File: src/rtl/mul_ctrl_pkg.sv
// Shared widths, defaults and state encoding for the mul_ctrl operand sequencer.
package mul_ctrl_pkg;

   localparam int unsigned MUL_W       = 8;
   localparam int unsigned RES_W       = 17;
   localparam int unsigned ACC_W       = 24;
   localparam int unsigned DEF_DEPTH   = 4;
   localparam int unsigned DEF_TIMEOUT = 12;

   typedef enum logic [1:0] {
      IDLE = 2'd0,
      RUN  = 2'd1,
      ERR  = 2'd2
   } state_t;

endpackage

File: src/rtl/mul_ctrl_fifo.sv
// Operand-pair FIFO: DEPTH entries, head always visible, async active-low reset on pointers.
module mul_ctrl_fifo
   import mul_ctrl_pkg::*;
#(
   parameter int unsigned DEPTH = DEF_DEPTH,
   parameter int unsigned WIDTH = 2 * MUL_W
) (
   input  logic             clock,
   input  logic             reset_n,
   input  logic             push,
   input  logic             pop,
   input  logic [WIDTH-1:0] din,
   output logic             full,
   output logic             empty,
   output logic [WIDTH-1:0] head
);

   localparam int unsigned AW = $clog2(DEPTH);

   logic [WIDTH-1:0] mem [DEPTH];
   logic [AW:0]      wr_ptr;
   logic [AW:0]      rd_ptr;

   // Extra pointer bit separates the full and empty cases when the indices match.
   assign empty = (wr_ptr == rd_ptr);
   assign full  = (wr_ptr[AW] != rd_ptr[AW]) && (wr_ptr[AW-1:0] == rd_ptr[AW-1:0]);
   assign head  = mem[rd_ptr[AW-1:0]];

   always_ff @(posedge clock or negedge reset_n) begin
      if (!reset_n) begin
         wr_ptr <= '0;
         rd_ptr <= '0;
      end else begin
         if (push && !full)
            wr_ptr <= wr_ptr + 1'b1;
         if (pop && !empty)
            rd_ptr <= rd_ptr + 1'b1;
      end
   end

   always_ff @(posedge clock) begin
      if (push && !full)
         mem[wr_ptr[AW-1:0]] <= din;
   end

endmodule

File: src/rtl/mul_ctrl.sv
// Sequencer in front of the shift-add multiplier: operand FIFO, launch/capture FSM, timeout flag.
// Optional running accumulator of products when MUL_CTRL_ACC_EN is defined.
module mul_ctrl
   import mul_ctrl_pkg::*;
#(
   parameter int unsigned DEPTH   = DEF_DEPTH,
   parameter int unsigned TIMEOUT = DEF_TIMEOUT
) (
   input  logic             clock,
   input  logic             reset_n,
   input  logic             inValid,
   output logic             inReady,
   input  logic [MUL_W-1:0] inA,
   input  logic [MUL_W-1:0] inB,
   output logic [MUL_W-1:0] mulA,
   output logic [MUL_W-1:0] mulB,
   output logic             mulStart,
   input  logic [RES_W-1:0] mulResult,
   input  logic             mulFinish,
   output logic             outValid,
   input  logic             outReady,
   output logic [RES_W-1:0] outData,
`ifdef MUL_CTRL_ACC_EN
   input  logic             accClear,
   output logic [ACC_W-1:0] accSum,
`endif
   output logic             error
);

   localparam int unsigned CW = $clog2(TIMEOUT + 1);

   state_t             state;
   state_t             state_nxt;
   logic [CW-1:0]      cnt;
   logic               push;
   logic               full;
   logic               empty;
   logic               capture;
   logic               timeout_hit;
   logic [2*MUL_W-1:0] head;

   assign inReady = !full;
   assign push    = inValid && !full;

   mul_ctrl_fifo #(
      .DEPTH (DEPTH),
      .WIDTH (2 * MUL_W)
   ) u_fifo (
      .clock   (clock),
      .reset_n (reset_n),
      .push    (push),
      .pop     (capture),
      .din     ({inA, inB}),
      .full    (full),
      .empty   (empty),
      .head    (head)
   );

   assign mulA = head[2*MUL_W-1:MUL_W];
   assign mulB = head[MUL_W-1:0];

   // Derived from the async-reset state register, so it rises immediately on reset.
   assign mulStart = (state != RUN);

   always_ff @(posedge clock or negedge reset_n) begin
      if (!reset_n)
         state <= IDLE;
      else
         state <= state_nxt;
   end

   always_comb begin
      state_nxt   = state;
      capture     = 1'b0;
      timeout_hit = 1'b0;
      case (state)
         IDLE: begin
            if (!empty && (!outValid || outReady) && !error)
               state_nxt = RUN;
         end
         RUN: begin
            if (mulFinish) begin
               capture   = 1'b1;
               state_nxt = IDLE;
            end else if (cnt == CW'(TIMEOUT - 1)) begin
               timeout_hit = 1'b1;
               state_nxt   = ERR;
            end
         end
         ERR:     state_nxt = ERR;
         default: state_nxt = IDLE;
      endcase
   end

   always_ff @(posedge clock or negedge reset_n) begin
      if (!reset_n) begin
         cnt      <= '0;
         outValid <= 1'b0;
         outData  <= '0;
         error    <= 1'b0;
      end else begin
         cnt <= (state == RUN && state_nxt == RUN) ? cnt + 1'b1 : '0;
         if (capture) begin
            outValid <= 1'b1;
            outData  <= mulResult;
         end else if (outValid && outReady) begin
            outValid <= 1'b0;
         end
         if (timeout_hit)
            error <= 1'b1;
      end
   end

`ifdef MUL_CTRL_ACC_EN
   // A clear coinciding with a capture restarts the sum at that product.
   always_ff @(posedge clock or negedge reset_n) begin
      if (!reset_n)
         accSum <= '0;
      else if (accClear)
         accSum <= capture ? ACC_W'(mulResult) : '0;
      else if (capture)
         accSum <= accSum + ACC_W'(mulResult);
   end
`endif

endmodule

File: config.mk
export PLATFORM = asap7
export DESIGN_NAME = mul_ctrl
export DESIGN_NICKNAME = d
export VERILOG_FILES = /design/src/rtl/mul_ctrl_pkg.sv /design/src/rtl/mul_ctrl_fifo.sv /design/src/rtl/mul_ctrl.sv
export SDC_FILE = /design/constraint.sdc
export NUM_CORES = 1
export LEC_CHECK = 0
export ABC_AREA = 1
export ABC_CLOCK_PERIOD_IN_PS = 500
export BUFFER_PORTS_ARGS = -buffer_cell BUFx2_ASAP7_75t_R
export CAP_MARGIN = 5
export CORE_ASPECT_RATIO = 2
export CORE_UTILIZATION = 59
export CORNER = WC
export DETAILED_ROUTE_END_ITERATION = 8
export PLACE_DENSITY = 0.89
export SLEW_MARGIN = 20
export SYNTH_ARGS = -nofsm -noshare
export SYNTH_HDL_FRONTEND = slang
export SYNTH_SLANG_ARGS = --single-unit
export TNS_END_PERCENT = 100
File: constraint.sdc
# times in ps, capacitances in fF
create_clock -name clock -period 500 [get_ports clock]
set_clock_uncertainty 5 [all_clocks]
set_input_delay 75 -clock clock [delete_from_list [all_inputs] [get_ports clock]]
set_output_delay 75 -clock clock [all_outputs]
set_load 5 [all_outputs]
Yosys cells after proc, flatten, opt, wreduce, memory -nomap -nowiden --
Memory sizes are Yosys's and may differ from the RTL's. Index checks and enable logic that the tools add are counted.
Storage, ports and cells: bits in registers 31, input bits 38, bits in latches 0, memories 1, memory bits (read-only) 0, output and inout bits 37, RAM bits 64, logic and storage cells 48
Operators by class: multiplexer cells 14, eq/ne operators 8, div/mod/pow operators 0, bitwise logic cells 0, $add $sub $neg 3, shift operators 0, reductions and logical operators 15, multipliers 0, magnitude comparators 0
Memory list:
- u_fifo.mem | depth 4, bits a word 16, rd ports 1, clocked after memory_dff 0, write ports 1, line mul_ctrl_fifo.sv:20 | logic [WIDTH-1:0] mem [DEPTH];
Operator list (number):
- $mux W1 | 9
- $logic_and A1 B1 Y1 | 8
- $add A3 B1 Y3 const B | 2
- $mux W2 | 3
- $pmux W2 S3 | 1
- $add A4 B1 Y4 const B | 1
- $eq A2 B1 Y1 const B | 2
- $eq A4 B4 Y1 const B | 1
- $logic_not A1 Y1 | 4
- $mux W4 | 1
- $eq A3 B3 Y1 | 1
- $eq A2 B2 Y1 | 1
- $eq A2 B2 Y1 const B | 1
- $logic_not A2 Y1 | 1
- $ne A2 B1 Y1 const B | 1
- $reduce_bool A2 Y1 | 1
- $logic_or A1 B1 Y1 | 1
- $ne A1 B1 Y1 | 1

Depth between registers and ports, before layout --
Gate-level depths: netlist of the first run.
depth after elaboration 9, mapped depth 9, depth with buffers taken out 6

Cells and area by module --
From an unflattened synthesis of the first run, not the netlist that was laid out.
Unflattened totals: cell total of the unflattened synthesis 615, area total of the unflattened synthesis 83.791 µm²
Modules (own cells, without submodules):
- mul_ctrl_fifo | sequential area each 20.937 µm², cells each 482, area each 64.735 µm², instances 1
- mul_ctrl | sequential area each 9.477 µm², cells each 133, area each 19.056 µm², instances 1

Worst setup path before layout of the first run --
No wires, ideal clock.
kind reg2out, from reg u_fifo.rd_ptr[1], to out mulA[0], slack 70.3 ps, buffers on the path 2, arrival time 349.7 ps, stages on the path, launching flop included 6, data required time 420.0 ps, path through DFFASRHQNx1 -> BUFx2 -> NOR2x1 -> BUFx2 -> AO22x1 -> AO21x1
Between the ends: cells in the longest elaborated chain, start to end 1
RTL lines:
- from (decl) | line mul_ctrl_fifo.sv:22 | logic [AW:0] rd_ptr;
- from (signal assigned) | line mul_ctrl_fifo.sv:37 | rd_ptr <= rd_ptr + 1'b1;
- $mem_v2 Z4 W16
- to (decl) | line mul_ctrl.sv:15 | output logic [MUL_W-1:0] mulA,
Every way passes these cells.

Worst setup path in the final report of the first run --
from reg u_fifo.rd_ptr[0], to out mulA[2]
Same word-level chain as after synthesis.

==> insert_results.sql, run 1 <==
INSERT INTO impl_metrics (metric_group, metric, value, unit) VALUES
('layout', 'final_net_count', '724', ''),
('route', 'routedLengthm2', '438', 'um'),
('placement', 'dpl.hpwl', '1.177', 'mm'),
('cts', 'clk_root_buffer_cell', 'BUFx4_ASAP7_75t_R', ''),
('route', 'route.final.wire_length', '1.594', 'mm'),
('global_routing', 'global_route.usage.total', '0.1054', ''),
('route', 'antenna_violating_nets_post_route', '0', ''),
('sta', 'finalWorstPathRequiredPeriod', '509.6', 'ps'),
('global_routing', 'first_global_vias', '5062', ''),
('yosys', 'synth_largest_area_cell', 'DFFHQNx1_ASAP7_75t_R', ''),
('sta', 'grt_setup_unrepaired', 'yes', ''),
('sta', 'timing_max_transition_violations_final', '0', ''),
('route', 'avgViaCountPerCell', '6.446', ''),
('layout', 'proportion_of_layout_cells_with_a_drive_suffix_above_1', '0.2518', ''),
('setup_path', 'ff2ff_setup_slack', '-2', 'ps'),
('cts', 'cts_max_level', '3', ''),
('yosys', 'synth_area_leaders', 'DFFHQNx1_ASAP7_75t_R, DFFASRHQNx1_ASAP7_75t_R, NAND3x1_ASAP7_75t_R', ''),
('sta', 'max_freq', '1962', 'MHz'),
('die', 'die-area', '188.3', 'um^2'),
('setup_path', 'path_max_fanout', '8', ''),
('global_routing', 'grt_start_max_net_pins', '35', ''),
('sta', 'finalSetupViolations', '14', ''),
('route', 'wl_m4', '155', 'um'),
('setup_path', 'critical_path_class', 'flip-flop to output port', ''),
('power', 'power.density', '12660', 'nW/um^2'),
('sta', 'final.hold.worst_slack', '3.690', 'ps'),
('layout', 'area_delta_synth_final', '13.73', '%'),
('placement', 'routabilityCongestion', '0.5336', ''),
('cts', 'tritoncts_clock_tree', 'built', ''),
('die', 'die_width', '10.22', 'um'),
('sta', 'transition_at_the_pin_with_the_smallest_max_transition_slack', '207.5', 'ps'),
('yosys', 'number_of_instances_in_the_synthesized_netlist', '595', ''),
('placement', 'port_buffers', '74', ''),
('die', 'dieHeight', '18.43', 'um'),
('cts', 'path_clk_slew', '41', 'ps'),
('yosys', 'syn-cell-area', '79.65', 'um^2'),
('route', 'avgRoutedWirePerCell', '1.965', 'um'),
('yosys', 'postSynthAreaPerCell', '0.1339', 'um^2'),
('setup_path', 'crit-reg2reg-launch', 'u_fifo.rd_ptr[0]', ''),
('die', 'top_level_ports', '75', ''),
('cts', 'cts.sink_count', '95', ''),
('setup_path', 'worstRegToRegCells', '8', ''),
('cts', 'tritoncts.num_buffers', '9', ''),
('setup_path', 'endpoint_kind', 'output port', ''),
('route', 'detail_route.drc_violations', '0', ''),
('die', 'core_area', '132.1', 'um^2'),
('yosys', 'synthesis_warning_total', '1', ''),
('cts', 'max-clock-path-buffers', '2', ''),
('yosys', 'ys_types', '29', ''),
('sta', 'crit_path_setup_slack_layout', '-9.613', 'ps'),
('setup_path', 'worstPathRequired', '420', 'ps'),
('yosys', 'synth.top_cell.area_share', '0.2343', ''),
('route', 'm3_routed_wl', '951', 'um'),
('die', 'core.rowCount', '60', ''),
('power', 'power.ir.vdd_worst', '4.565', 'mV'),
('setup_path', 'critical_path.startpoint_type', 'flip-flop', ''),
('cts', 'clk_latency', '95', 'ps'),
('sta', 'fin_setup_tns', '-72.32', 'ps'),
('setup_path', 'cp_data_arrival_time', '430', 'ps'),
('route', 'dr_total_vias', '5228', ''),
('run_status', 'result_of_the_run', 'complete, but fails checks', ''),
('setup_path', 'worstReg2RegEnd', 'u_fifo.wr_ptr[0]', ''),
('global_routing', 'grt_pass1_wl', '2.486', 'mm'),
('job', 'max_cap_violations', '0', ''),
('sta', 'slew_headroom', '0.3517', ''),
('layout', 'insertedDiodeCount', '0', ''),
('die', 'start_util', '0.6030', ''),
('worst_hold_path', 'min_path_type', 'primary input to asynchronous set/reset pin', ''),
('yosys', 'ys_ff_latch', '95', ''),
('power', 'p_leak', '844.5', 'nW'),
('global_routing', 'globalRouteOverflowTotal', '0', ''),
('route', 'drt_first_iter_violations', '88', ''),
('run_status', 'violations_in_the_final_reports', 'negative setup slack', ''),
('sta', 'final_hold_viol_count', '0', ''),
('yosys', 'synth.yosys.seq_area_share', '0.3818', ''),
('route', 'firstDrtPassIters', '4', ''),
('sta', 'timing.final.crit_share', '1.019', '');
==> repair_timing <==
action | CTS | global route
gates resized for setup | 37 | 16
endpoints found under the setup margin | 17 | 79
hold buffers | 1 | 0
pin swaps | 11 | 3
setup buffers | 8 | 2
hold endpoints to repair | 1 | 0
cloned | 2 | 0
==> layer usage <==
| metal | share of wire | vias up | global-route usage |
|---|---|---|---|
| M7 | 0 | - | 0 |
| M6 | 0 | 0 | 0 |
| M5 | 0.031 | 2 | 0.03084 |
| M4 | 0.097 | 38 | 0.02446 |
| M3 | 0.60 | 311 | 0.2581 |
| M2 | 0.27 | 2854 | 0.1891 |
| M1 | - | 2023 | - |
==> flip-flops by register name, indices dropped and copies added (netlist names) <==
register and count:
cnt 4, error 1, outData 17, outValid 1
state 2, u_fifo.mem 64, u_fifo.rd_ptr 3, u_fifo.wr_ptr 3
==> worst max-delay path by stage <==
| stage | slack [ps] | to | from | cells past startpoint |
|---|---|---|---|---|
| final | -10 | mulA[2] | u_fifo.rd_ptr[0] | 6 |
| after global routing | -22 | mulA[2] | u_fifo.rd_ptr[0] | 6 |
| after CTS | -5 | mulA[2] | u_fifo.rd_ptr[0] | 6 |
| after detailed placement | 41 | u_fifo.mem[0][10] | u_fifo.rd_ptr[1] | 8 |
| after global placement | 51 | u_fifo.wr_ptr[1] | u_fifo.rd_ptr[1] | 7 |
| after floorplan | 70 | mulA[0] | u_fifo.rd_ptr[1] | 5 |
==> per-stage QoR <==
| step | power (W) | util | cells | setup WS, ps | instance area, um^2 |
|---|---|---|---|---|---|
| 2_1_floorplan | 0.0009176 | - | 625 | 70.31 | 80.96 |
| 3_3_place_gp | 0.0009965 | 0.6561 | 782 | 50.87 | 86.66 |
| 3_5_place_dp | 0.001009 | 0.6561 | 782 | 40.65 | 86.66 |
| 4_1_cts | 0.001135 | 0.6812 | 809 | -4.593 | 89.99 |
| 5_1_grt | 0.001184 | 0.6858 | 811 | -21.79 | 90.59 |
| 6_report | 0.001147 | 0.6858 | 811 | -9.613 | 90.59 |
==> Yosys cell counts (all sizes together) <==
cell	number
AO22	16
XOR2	4
OR2	1
OR3	1
NAND2	72
AO32	1
INV	100
OAI21	74
NOR2	25
XNOR2	5
DFFHQN	64
NAND3	64
AND3	20
AND2	3
AO21	51
BUF	58
OA211	2
AOI21	2
DFFASRHQN	31
TIEHI	1
==> report_power, final <==
group | internal, W | total (W) | switching [W]
clock network | 0.0000418 | 0.0000985 | 0.0000567
logic | 0.000260 | 0.000699 | 0.000439
registers | 0.000313 | 0.000349 | 0.0000367
==> worst max-delay path: stages (launching register included) <==
cell and delay (ps):
DFFASRHQNx1_ASAP7_75t_R 112, BUFx3_ASAP7_75t_R 42, BUFx6f_ASAP7_75t_R 30, NOR2x2_ASAP7_75t_R 27
AO22x1_ASAP7_75t_R 47, AO21x1_ASAP7_75t_R 37, BUFx3_ASAP7_75t_R 38
==> final cells by class <==
| type | count | area [um^2] |
|---|---|---|
| timing repair buffer | 106 | 9.040 |
| fill | 626 | 41.51 |
| sequential | 95 | 30.41 |
| clock inverter | 3 | 0.2187 |
| multi-input combinational | 343 | 40.15 |
| tie | 31 | 1.356 |
| tap | 120 | 3.499 |
| clock buffer | 13 | 1.443 |
| inverter | 100 | 4.461 |
==> cell families after synthesis <==
kind of cell | count (synthesis) | share of synthesized area
buffers and inverters | 158 | 0.1203
DFF | 95 | 0.3818
xor gates and xnor gates | 9 | 0.01849
other | 1 | 0.0005491
AOI/OAI and AO/OA | 146 | 0.1981
and+or+nand+nor | 186 | 0.2808
==> cells in the final DEF, fill, tap and decap left out, drive strengths merged <==
cell type  count
AND2           3
AND3          20
AO21          51
AO22          16
AO32           1
AOI21          2
BUF          119
DFFASRHQN     31
DFFHQN        64
INV          103
NAND2         72
NAND3         64
NOR2          27
OA211          2
OAI21         74
OR2            1
OR3            1
TIEHI         31
XNOR2          5
XOR2           4
Power figures use the tool's default switching activity.
==> run 2: changes to the inputs <==
--- a/config.mk
+++ b/config.mk
@@ -7,5 +7,5 @@
 export LEC_CHECK = 0
 export ABC_AREA = 1
-export ABC_CLOCK_PERIOD_IN_PS = 500
+export ABC_CLOCK_PERIOD_IN_PS = 560
 export BUFFER_PORTS_ARGS = -buffer_cell BUFx2_ASAP7_75t_R
 export CAP_MARGIN = 5
==> constraint.sdc (replaced) <==
# times in ps, capacitances in fF
create_clock -name clock -period 560 [get_ports clock]
set_clock_uncertainty 5 [all_clocks]
set_input_delay 28 -clock clock [delete_from_list [all_inputs] [get_ports clock]]
set_output_delay 28 -clock clock [all_outputs]
set_load 5 [all_outputs]
==> insert_results.sql, run 2 (same netlist as run 1, synthesis figures left out) <==
INSERT INTO impl_metrics (metric_group, metric, value, unit) VALUES
('cts', 'tritoncts.num_buffers', '9', ''),
('layout', 'final_area', '93.06', 'um^2'),
('die', 'core.rowCount', '60', ''),
('setup_path', 'cp_data_arrival_time', '513', 'ps'),
('setup_path', 'worstPathRequired', '527', 'ps'),
('sta', 'transition_at_the_pin_with_the_smallest_max_transition_slack', '204.8', 'ps'),
('route', 'detail_route.drc_violations', '0', ''),
('layout', 'proportion_of_layout_cells_with_a_drive_suffix_above_1', '0.2857', ''),
('sta', 'final_hold_viol_count', '0', ''),
('route', 'm3_routed_wl', '978', 'um'),
('die', 'die_width', '10.22', 'um'),
('setup_path', 'critical_path.startpoint_type', 'flip-flop', ''),
('sta', 'grt_setup_unrepaired', 'no', ''),
('power', 'p_leak', '845.0', 'nW'),
('sta', 'timing.final.crit_share', '0.9745', ''),
('global_routing', 'first_global_vias', '5383', ''),
('route', 'firstDrtPassIters', '4', ''),
('die', 'dieHeight', '18.43', 'um'),
('layout', 'fillerInstances', '597', ''),
('die', 'die-area', '188.3', 'um^2'),
('placement', 'routabilityCongestion', '0.5427', ''),
('die', 'start_util', '0.6030', ''),
('global_routing', 'globalRouteOverflowTotal', '0', ''),
('layout', 'final_cell_mix', 'BUFx2_ASAP7_75t_R, INVx1_ASAP7_75t_R, OAI21x1_ASAP7_75t_R', ''),
('route', 'route.final.wire_length', '1.639', 'mm'),
('layout', 'mostFrequentLayoutCell', 'BUFx2_ASAP7_75t_R', ''),
('power', 'post-layout-total-power', '0.0009886', 'W'),
('sta', 'timing_max_transition_violations_final', '0', ''),
('layout', 'area_delta_synth_final', '16.84', '%'),
('setup_path', 'endpoint_kind', 'output port', ''),
('cts', 'clk_root_buffer_cell', 'BUFx4_ASAP7_75t_R', ''),
('layout', 'utilization', '0.7045', ''),
('sta', 'finalWorstPathRequiredPeriod', '545.7', 'ps'),
('cts', 'cts_max_level', '3', ''),
('placement', 'postPlaceCellArea', '86.84', 'um^2'),
('sta', 'finalSetupViolations', '0', ''),
('route', 'antenna_violating_nets_post_route', '0', ''),
('run_status', 'result_of_the_run', 'finished, final reports clean', ''),
('sta', 'final.hold.worst_slack', '2.922', 'ps'),
('power', 'power.density', '10620', 'nW/um^2'),
('setup_path', 'worstRegToRegCells', '6', ''),
('global_routing', 'grt_start_max_net_pins', '34', ''),
('route', 'wl_m4', '143', 'um'),
('setup_path', 'path_max_fanout', '17', ''),
('cts', 'clk_latency', '95', 'ps'),
('job', 'max_cap_violations', '0', ''),
('sta', 'fin_setup_tns', '0', 'ps'),
('placement', 'dpl.hpwl', '1.175', 'mm'),
('layout', 'insertedDiodeCount', '0', ''),
('cts', 'tritoncts_clock_tree', 'built', ''),
('route', 'routedLengthm2', '457', 'um'),
('route', 'avgViaCountPerCell', '6.436', ''),
('die', 'core_area', '132.1', 'um^2'),
('route', 'dr_total_vias', '5548', ''),
('layout', 'largest_register_ff_count', '64', ''),
('sta', 'slew_headroom', '0.3600', ''),
('sta', 'max_freq', '1832', 'MHz'),
('route', 'avgRoutedWirePerCell', '1.901', 'um'),
('cts', 'cts.sink_count', '95', ''),
('route', 'drt_first_iter_violations', '89', ''),
('power', 'power.ir.vdd_worst', '3.806', 'mV'),
('global_routing', 'global_route.usage.total', '0.1085', ''),
('worst_hold_path', 'min_path_type', 'primary input to asynchronous set/reset pin', ''),
('placement', 'port_buffers', '74', ''),
('cts', 'max-clock-path-buffers', '2', ''),
('layout', 'final_net_count', '775', ''),
('cts', 'path_clk_slew', '41', 'ps'),
('global_routing', 'grt_pass1_wl', '2.581', 'mm'),
('setup_path', 'critical_path_class', 'flip-flop to output port', ''),
('die', 'top_level_ports', '75', '');
-- run 2: final timing paths --
kind | startpoint | end | slack, ps
setup / recovery | u_fifo.rd_ptr[0] | mulB[5] | 14
hold / removal | reset_n | cnt[0] | 3
setup reg to reg | u_fifo.rd_ptr[1] | u_fifo.mem[2][11] | 75
hold reg to reg | u_fifo.mem[2][6] | u_fifo.mem[2][6] | 85
max in group asynchronous | reset_n | outData[4] | 491
min in group clock | mulResult[8] | outData[8] | 5
-- run 2: power by group --
group	total [W]	internal [W]	switching (W)
registers	0.000313	0.000279	0.0000341
clock network	0.0000802	0.0000291	0.0000510
logic	0.000595	0.000211	0.000383
total	0.000989	0.000519	0.000468
-- run 2: area by class of cell --
cell class / count / area (um^2) / area share
Inverter: 100 / 4.447 / 0.04778
Clock inverter: 4 / 0.2916 / 0.003133
Timing Repair Buffer: 159 / 12.19 / 0.1310
Tie cell: 31 / 1.356 / 0.01457
Multi-Input combinational cell: 341 / 39.73 / 0.4269
Tap cell: 120 / 3.499 / 0.03760
Clock buffer: 12 / 1.137 / 0.01222
Sequential cell: 95 / 30.41 / 0.3268
-- run 2: repair_timing --
action | in CTS | in global routing
gates resized for setup | 1 | 2
endpoints found under the hold margin | 114 | 13
hold buffers | 55 | 9
setup buffers | 0 | 0
setup endpoints to repair | 6 | 16
-- run 2: worst max-delay path: stages, from the launching register on --
cell	delay [ps]
DFFASRHQNx1_ASAP7_75t_R	137
INVx1_ASAP7_75t_R	59
NOR2x2_ASAP7_75t_R	62
AO22x1_ASAP7_75t_R	72
AO21x1_ASAP7_75t_R	40
BUFx2_ASAP7_75t_R	43
-- run 2: metrics by stage --
step | worst slack (ps) | std cells
after CTS | 1.632 | 853
after floorplan | 173.4 | 625
after global placement | 109.6 | 782
after detailed placement | 99.06 | 782
after global routing | 5.055 | 862
final | 14.27 | 862
-- run 2: metal layers --
layer	GRT usage	vias to the layer above	part of all wire
M6	0	0	0
M3	0.2653	310	0.60
M5	0.03558	0	0.037
M7	0	-	0
M1	-	2126	-
M2	0.1943	3069	0.28
M4	0.02223	43	0.087
==> run 3: changes to the inputs <==
ABC_AREA = unset   (was 1)
CORE_UTILIZATION = 58   (was 59)
==> insert_results.sql, run 3 <==
INSERT INTO impl_metrics (metric_group, metric, value, unit) VALUES
('power', 'power.ir.vdd_worst', '2.063', 'mV'),
('global_routing', 'global_route.usage.total', '0.1035', ''),
('layout', 'largest_register_ff_count', '64', ''),
('cts', 'clk_latency', '97', 'ps'),
('route', 'drt_first_iter_violations', '47', ''),
('sta', 'timing_max_transition_violations_final', '0', ''),
('cts', 'path_clk_slew', '41', 'ps'),
('cts', 'clk_root_buffer_cell', 'BUFx4_ASAP7_75t_R', ''),
('layout', 'area_delta_synth_final', '22.66', '%'),
('cts', 'cts_max_level', '3', ''),
('setup_path', 'critical_path_class', 'flip-flop to output port', ''),
('yosys', 'number_of_instances_in_the_synthesized_netlist', '485', ''),
('die', 'core.rowCount', '55', ''),
('die', 'start_util', '0.5924', ''),
('yosys', 'ys_ff_latch', '95', ''),
('route', 'avgViaCountPerCell', '6.482', ''),
('setup_path', 'highest_cell_delay_on_the_worst_timing_path', '104', 'ps'),
('sta', 'timing.final.crit_share', '0.9504', ''),
('sta', 'transition_at_the_pin_with_the_smallest_max_transition_slack', '206.2', 'ps'),
('yosys', 'synth.yosys.seq_area_share', '0.4640', ''),
('global_routing', 'globalRouteOverflowTotal', '0', ''),
('sta', 'finalWorstPathRequiredPeriod', '532.3', 'ps'),
('die', 'dieHeight', '17.03', 'um'),
('placement', 'dpl.hpwl', '883.6', 'um'),
('setup_path', 'endpoint_kind', 'output port', ''),
('placement', 'port_buffers', '74', ''),
('setup_path', 'critical_path.startpoint', 'u_fifo.rd_ptr[0]', ''),
('die', 'die_width', '9.517', 'um'),
('die', 'core_area', '110.7', 'um^2'),
('yosys', 'synthesis_warning_total', '1', ''),
('setup_path', 'number_of_buffer_and_inverter_instances_along_the_worst_setup_path', '4', ''),
('die', 'top_level_ports', '75', ''),
('route', 'firstDrtPassIters', '2', ''),
('yosys', 'synth-async-reset-ratio', '0.3263', ''),
('route', 'routedLengthm2', '440', 'um'),
('sta', 'finalSetupViolations', '0', ''),
('setup_path', 'cpLargestDelayFamily', 'buffers and inverters', ''),
('layout', 'mostFrequentLayoutCell', 'BUFx2_ASAP7_75t_R', ''),
('yosys', 'yosys-top-cells-count', 'DFFHQNx1_ASAP7_75t_R, INVx1_ASAP7_75t_R, NAND2x1_ASAP7_75t_R, AO21x1_ASAP7_75t_R, OA21x2_ASAP7_75t_R', ''),
('sta', 'final_hold_viol_count', '0', ''),
('setup_path', 'crit-reg2reg-launch', 'u_fifo.rd_ptr[2]', ''),
('layout', 'fillerInstances', '557', ''),
('layout', 'multiInputGateArea', '29.63', 'um^2'),
('placement', 'routabilityCongestion', '0.5357', ''),
('setup_path', 'critical_path.startpoint_type', 'flip-flop', ''),
('global_routing', 'grt_start_max_net_pins', '68', ''),
('sta', 'max_freq', '1879', 'MHz'),
('cts', 'cts.sink_count', '95', ''),
('placement', 'pre_cts_slack', '114.6', 'ps'),
('cts', 'max-clock-path-buffers', '2', ''),
('sta', 'grt_setup_unrepaired', 'no', ''),
('route', 'wl_m4', '122', 'um'),
('setup_path', 'cp_data_arrival_time', '499', 'ps'),
('die', 'die-area', '162.1', 'um^2'),
('worst_hold_path', 'min_path_type', 'primary input to asynchronous set/reset pin', ''),
('setup_path', 'path_max_fanout', '19', ''),
('cts', 'post_cts.repair.setup_buffers', '0', ''),
('route', 'antenna_violating_nets_post_route', '0', ''),
('setup_path', 'timing.critical_path.cells', 'BUFx2, INVx1, BUFx2, AO21x1, BUFx2', ''),
('global_routing', 'grt_pass1_wl', '2.121', 'mm'),
('route', 'm3_routed_wl', '760', 'um'),
('cts', 'tritoncts_clock_tree', 'built', ''),
('sta', 'fin_setup_tns', '0', 'ps'),
('yosys', 'ys_types', '32', ''),
('yosys', 'syn-cell-area', '65.55', 'um^2'),
('yosys', 'synth_area_leaders', 'DFFHQNx1_ASAP7_75t_R, DFFASRHQNx1_ASAP7_75t_R, NAND2x1_ASAP7_75t_R', ''),
('yosys', 'synth.top_cell.area_share', '0.2847', ''),
('cts', 'tritoncts.num_buffers', '9', ''),
('yosys', 'synthMostInstantiatedCell', 'DFFHQNx1_ASAP7_75t_R', ''),
('route', 'route.final.wire_length', '1.361', 'mm'),
('yosys', 'synth_flop_cell', 'DFFHQNx1_ASAP7_75t_R', ''),
('layout', 'proportion_of_layout_cells_with_a_drive_suffix_above_1', '0.4363', ''),
('layout', 'insertedDiodeCount', '0', ''),
('layout', 'final_cell_mix', 'BUFx2_ASAP7_75t_R, DFFHQNx1_ASAP7_75t_R, INVx1_ASAP7_75t_R', ''),
('setup_path', 'worst_path_max_delay_cell', 'DFFASRHQNx1_ASAP7_75t_R', ''),
('sta', 'slew_headroom', '0.3557', ''),
('setup_path', 'critical_path.most_common_cell', 'BUFx2_ASAP7_75t_R', ''),
('yosys', 'synth_largest_area_cell', 'DFFHQNx1_ASAP7_75t_R', ''),
('setup_path', 'worstPathRequired', '527', 'ps'),
('power', 'power.density', '7628', 'nW/um^2'),
('route', 'avgRoutedWirePerCell', '1.788', 'um'),
('route', 'dr_total_vias', '4933', ''),
('layout', 'seqCellArea', '30.41', 'um^2'),
('route', 'detail_route.drc_violations', '0', ''),
('layout', 'final_net_count', '684', ''),
('yosys', 'postSynthAreaPerCell', '0.1352', 'um^2'),
('power', 'p_leak', '900.9', 'nW'),
('sta', 'crit_path_setup_slack_layout', '27.75', 'ps'),
('run_status', 'result_of_the_run', 'finished, final reports clean', ''),
('global_routing', 'first_global_vias', '4642', ''),
('job', 'max_cap_violations', '0', '');
==> run 3: cell types whose count changed in the layout (fill, tap and decap cells not counted), sizes merged, moves of 15 or more <==
cell,previous run,this run
AND4,0,18
NAND3,64,2
OA211,2,20
AO21,51,66
INV,104,66
OAI21,74,4
OA21,0,34
AND2,3,21
NAND2,72,52
==> run 3: power breakdown <==
group	leakage, nW	internal, W	switching, W
clock	31.2	0.0000415	0.0000522
sequential	258	0.000237	0.0000326
combinational	611	0.000126	0.000123
==> run 3: cell type report <==
cell class              instances  area share
flip-flops and latches         95      0.3782
tie cells                      31     0.01686
clock buffers                  12     0.01868
clock inverters                 4    0.003808
well taps                     110     0.03989
inverters                      62     0.03373
multi-input cells             294      0.3685
repair buffers                153      0.1403
==> run 3: metrics by stage <==
step	utilization	hold WS [ps]	total power [W]	instance area [um^2]	instances
detailed placement	0.6642	43.34	0.0005159	73.50	675
CTS	0.7200	0.07183	0.0006114	79.68	751
floorplan	-	-5.248	0.0004853	66.86	515
global placement	0.6642	42.20	0.0005112	73.50	675
finish	0.7266	3.484	0.0006134	80.41	761
global route	0.7266	0.04600	0.0006299	80.41	761
==> run 3: metal layers <==
layer / GRT usage / part of all wire
M6: 0 / 0
M2: 0.1959 / 0.32
M4: 0.02854 / 0.090
M3: 0.2408 / 0.56
M7: 0 / 0
M5: 0.03378 / 0.029
==> run 3: logic make-up after synthesis <==
logic type                count (synthesis)  synth area share
other                                     1         0.0006673
AOI/OAI and AO/OA                       142            0.2264
DFF                                      95            0.4640
xor gates and xnor gates                 11           0.02736
buffers and inverters                    95           0.08341
and+or+nand+nor                         141            0.1982
==> run 3: worst paths after layout <==
path                                     to  slack, ps  cells after the start
hold / removal                   outData[5]          3                      3
min in group clock         u_fifo.mem[3][6]          4                      4
max in group asynchronous            cnt[1]        494                      3
setup / recovery                    mulA[7]         28                      5
setup reg to reg           u_fifo.mem[2][6]         94                      5
hold reg to reg                       error         82                      1
==> run 3: worst reg2reg max path: stages (launching register included) <==
cell and delay [ps]:
DFFASRHQNx1_ASAP7_75t_R 127, XOR2x2_ASAP7_75t_R 78, NAND3x1_ASAP7_75t_R 22, BUFx5_ASAP7_75t_R 68
NAND3x2_ASAP7_75t_R 86, AO21x2_ASAP7_75t_R 59
==> run 3: what timing repair did <==
action	CTS	global route
endpoints found under the hold margin	117	11
gates resized for setup	0	0
hold buffers	60	10
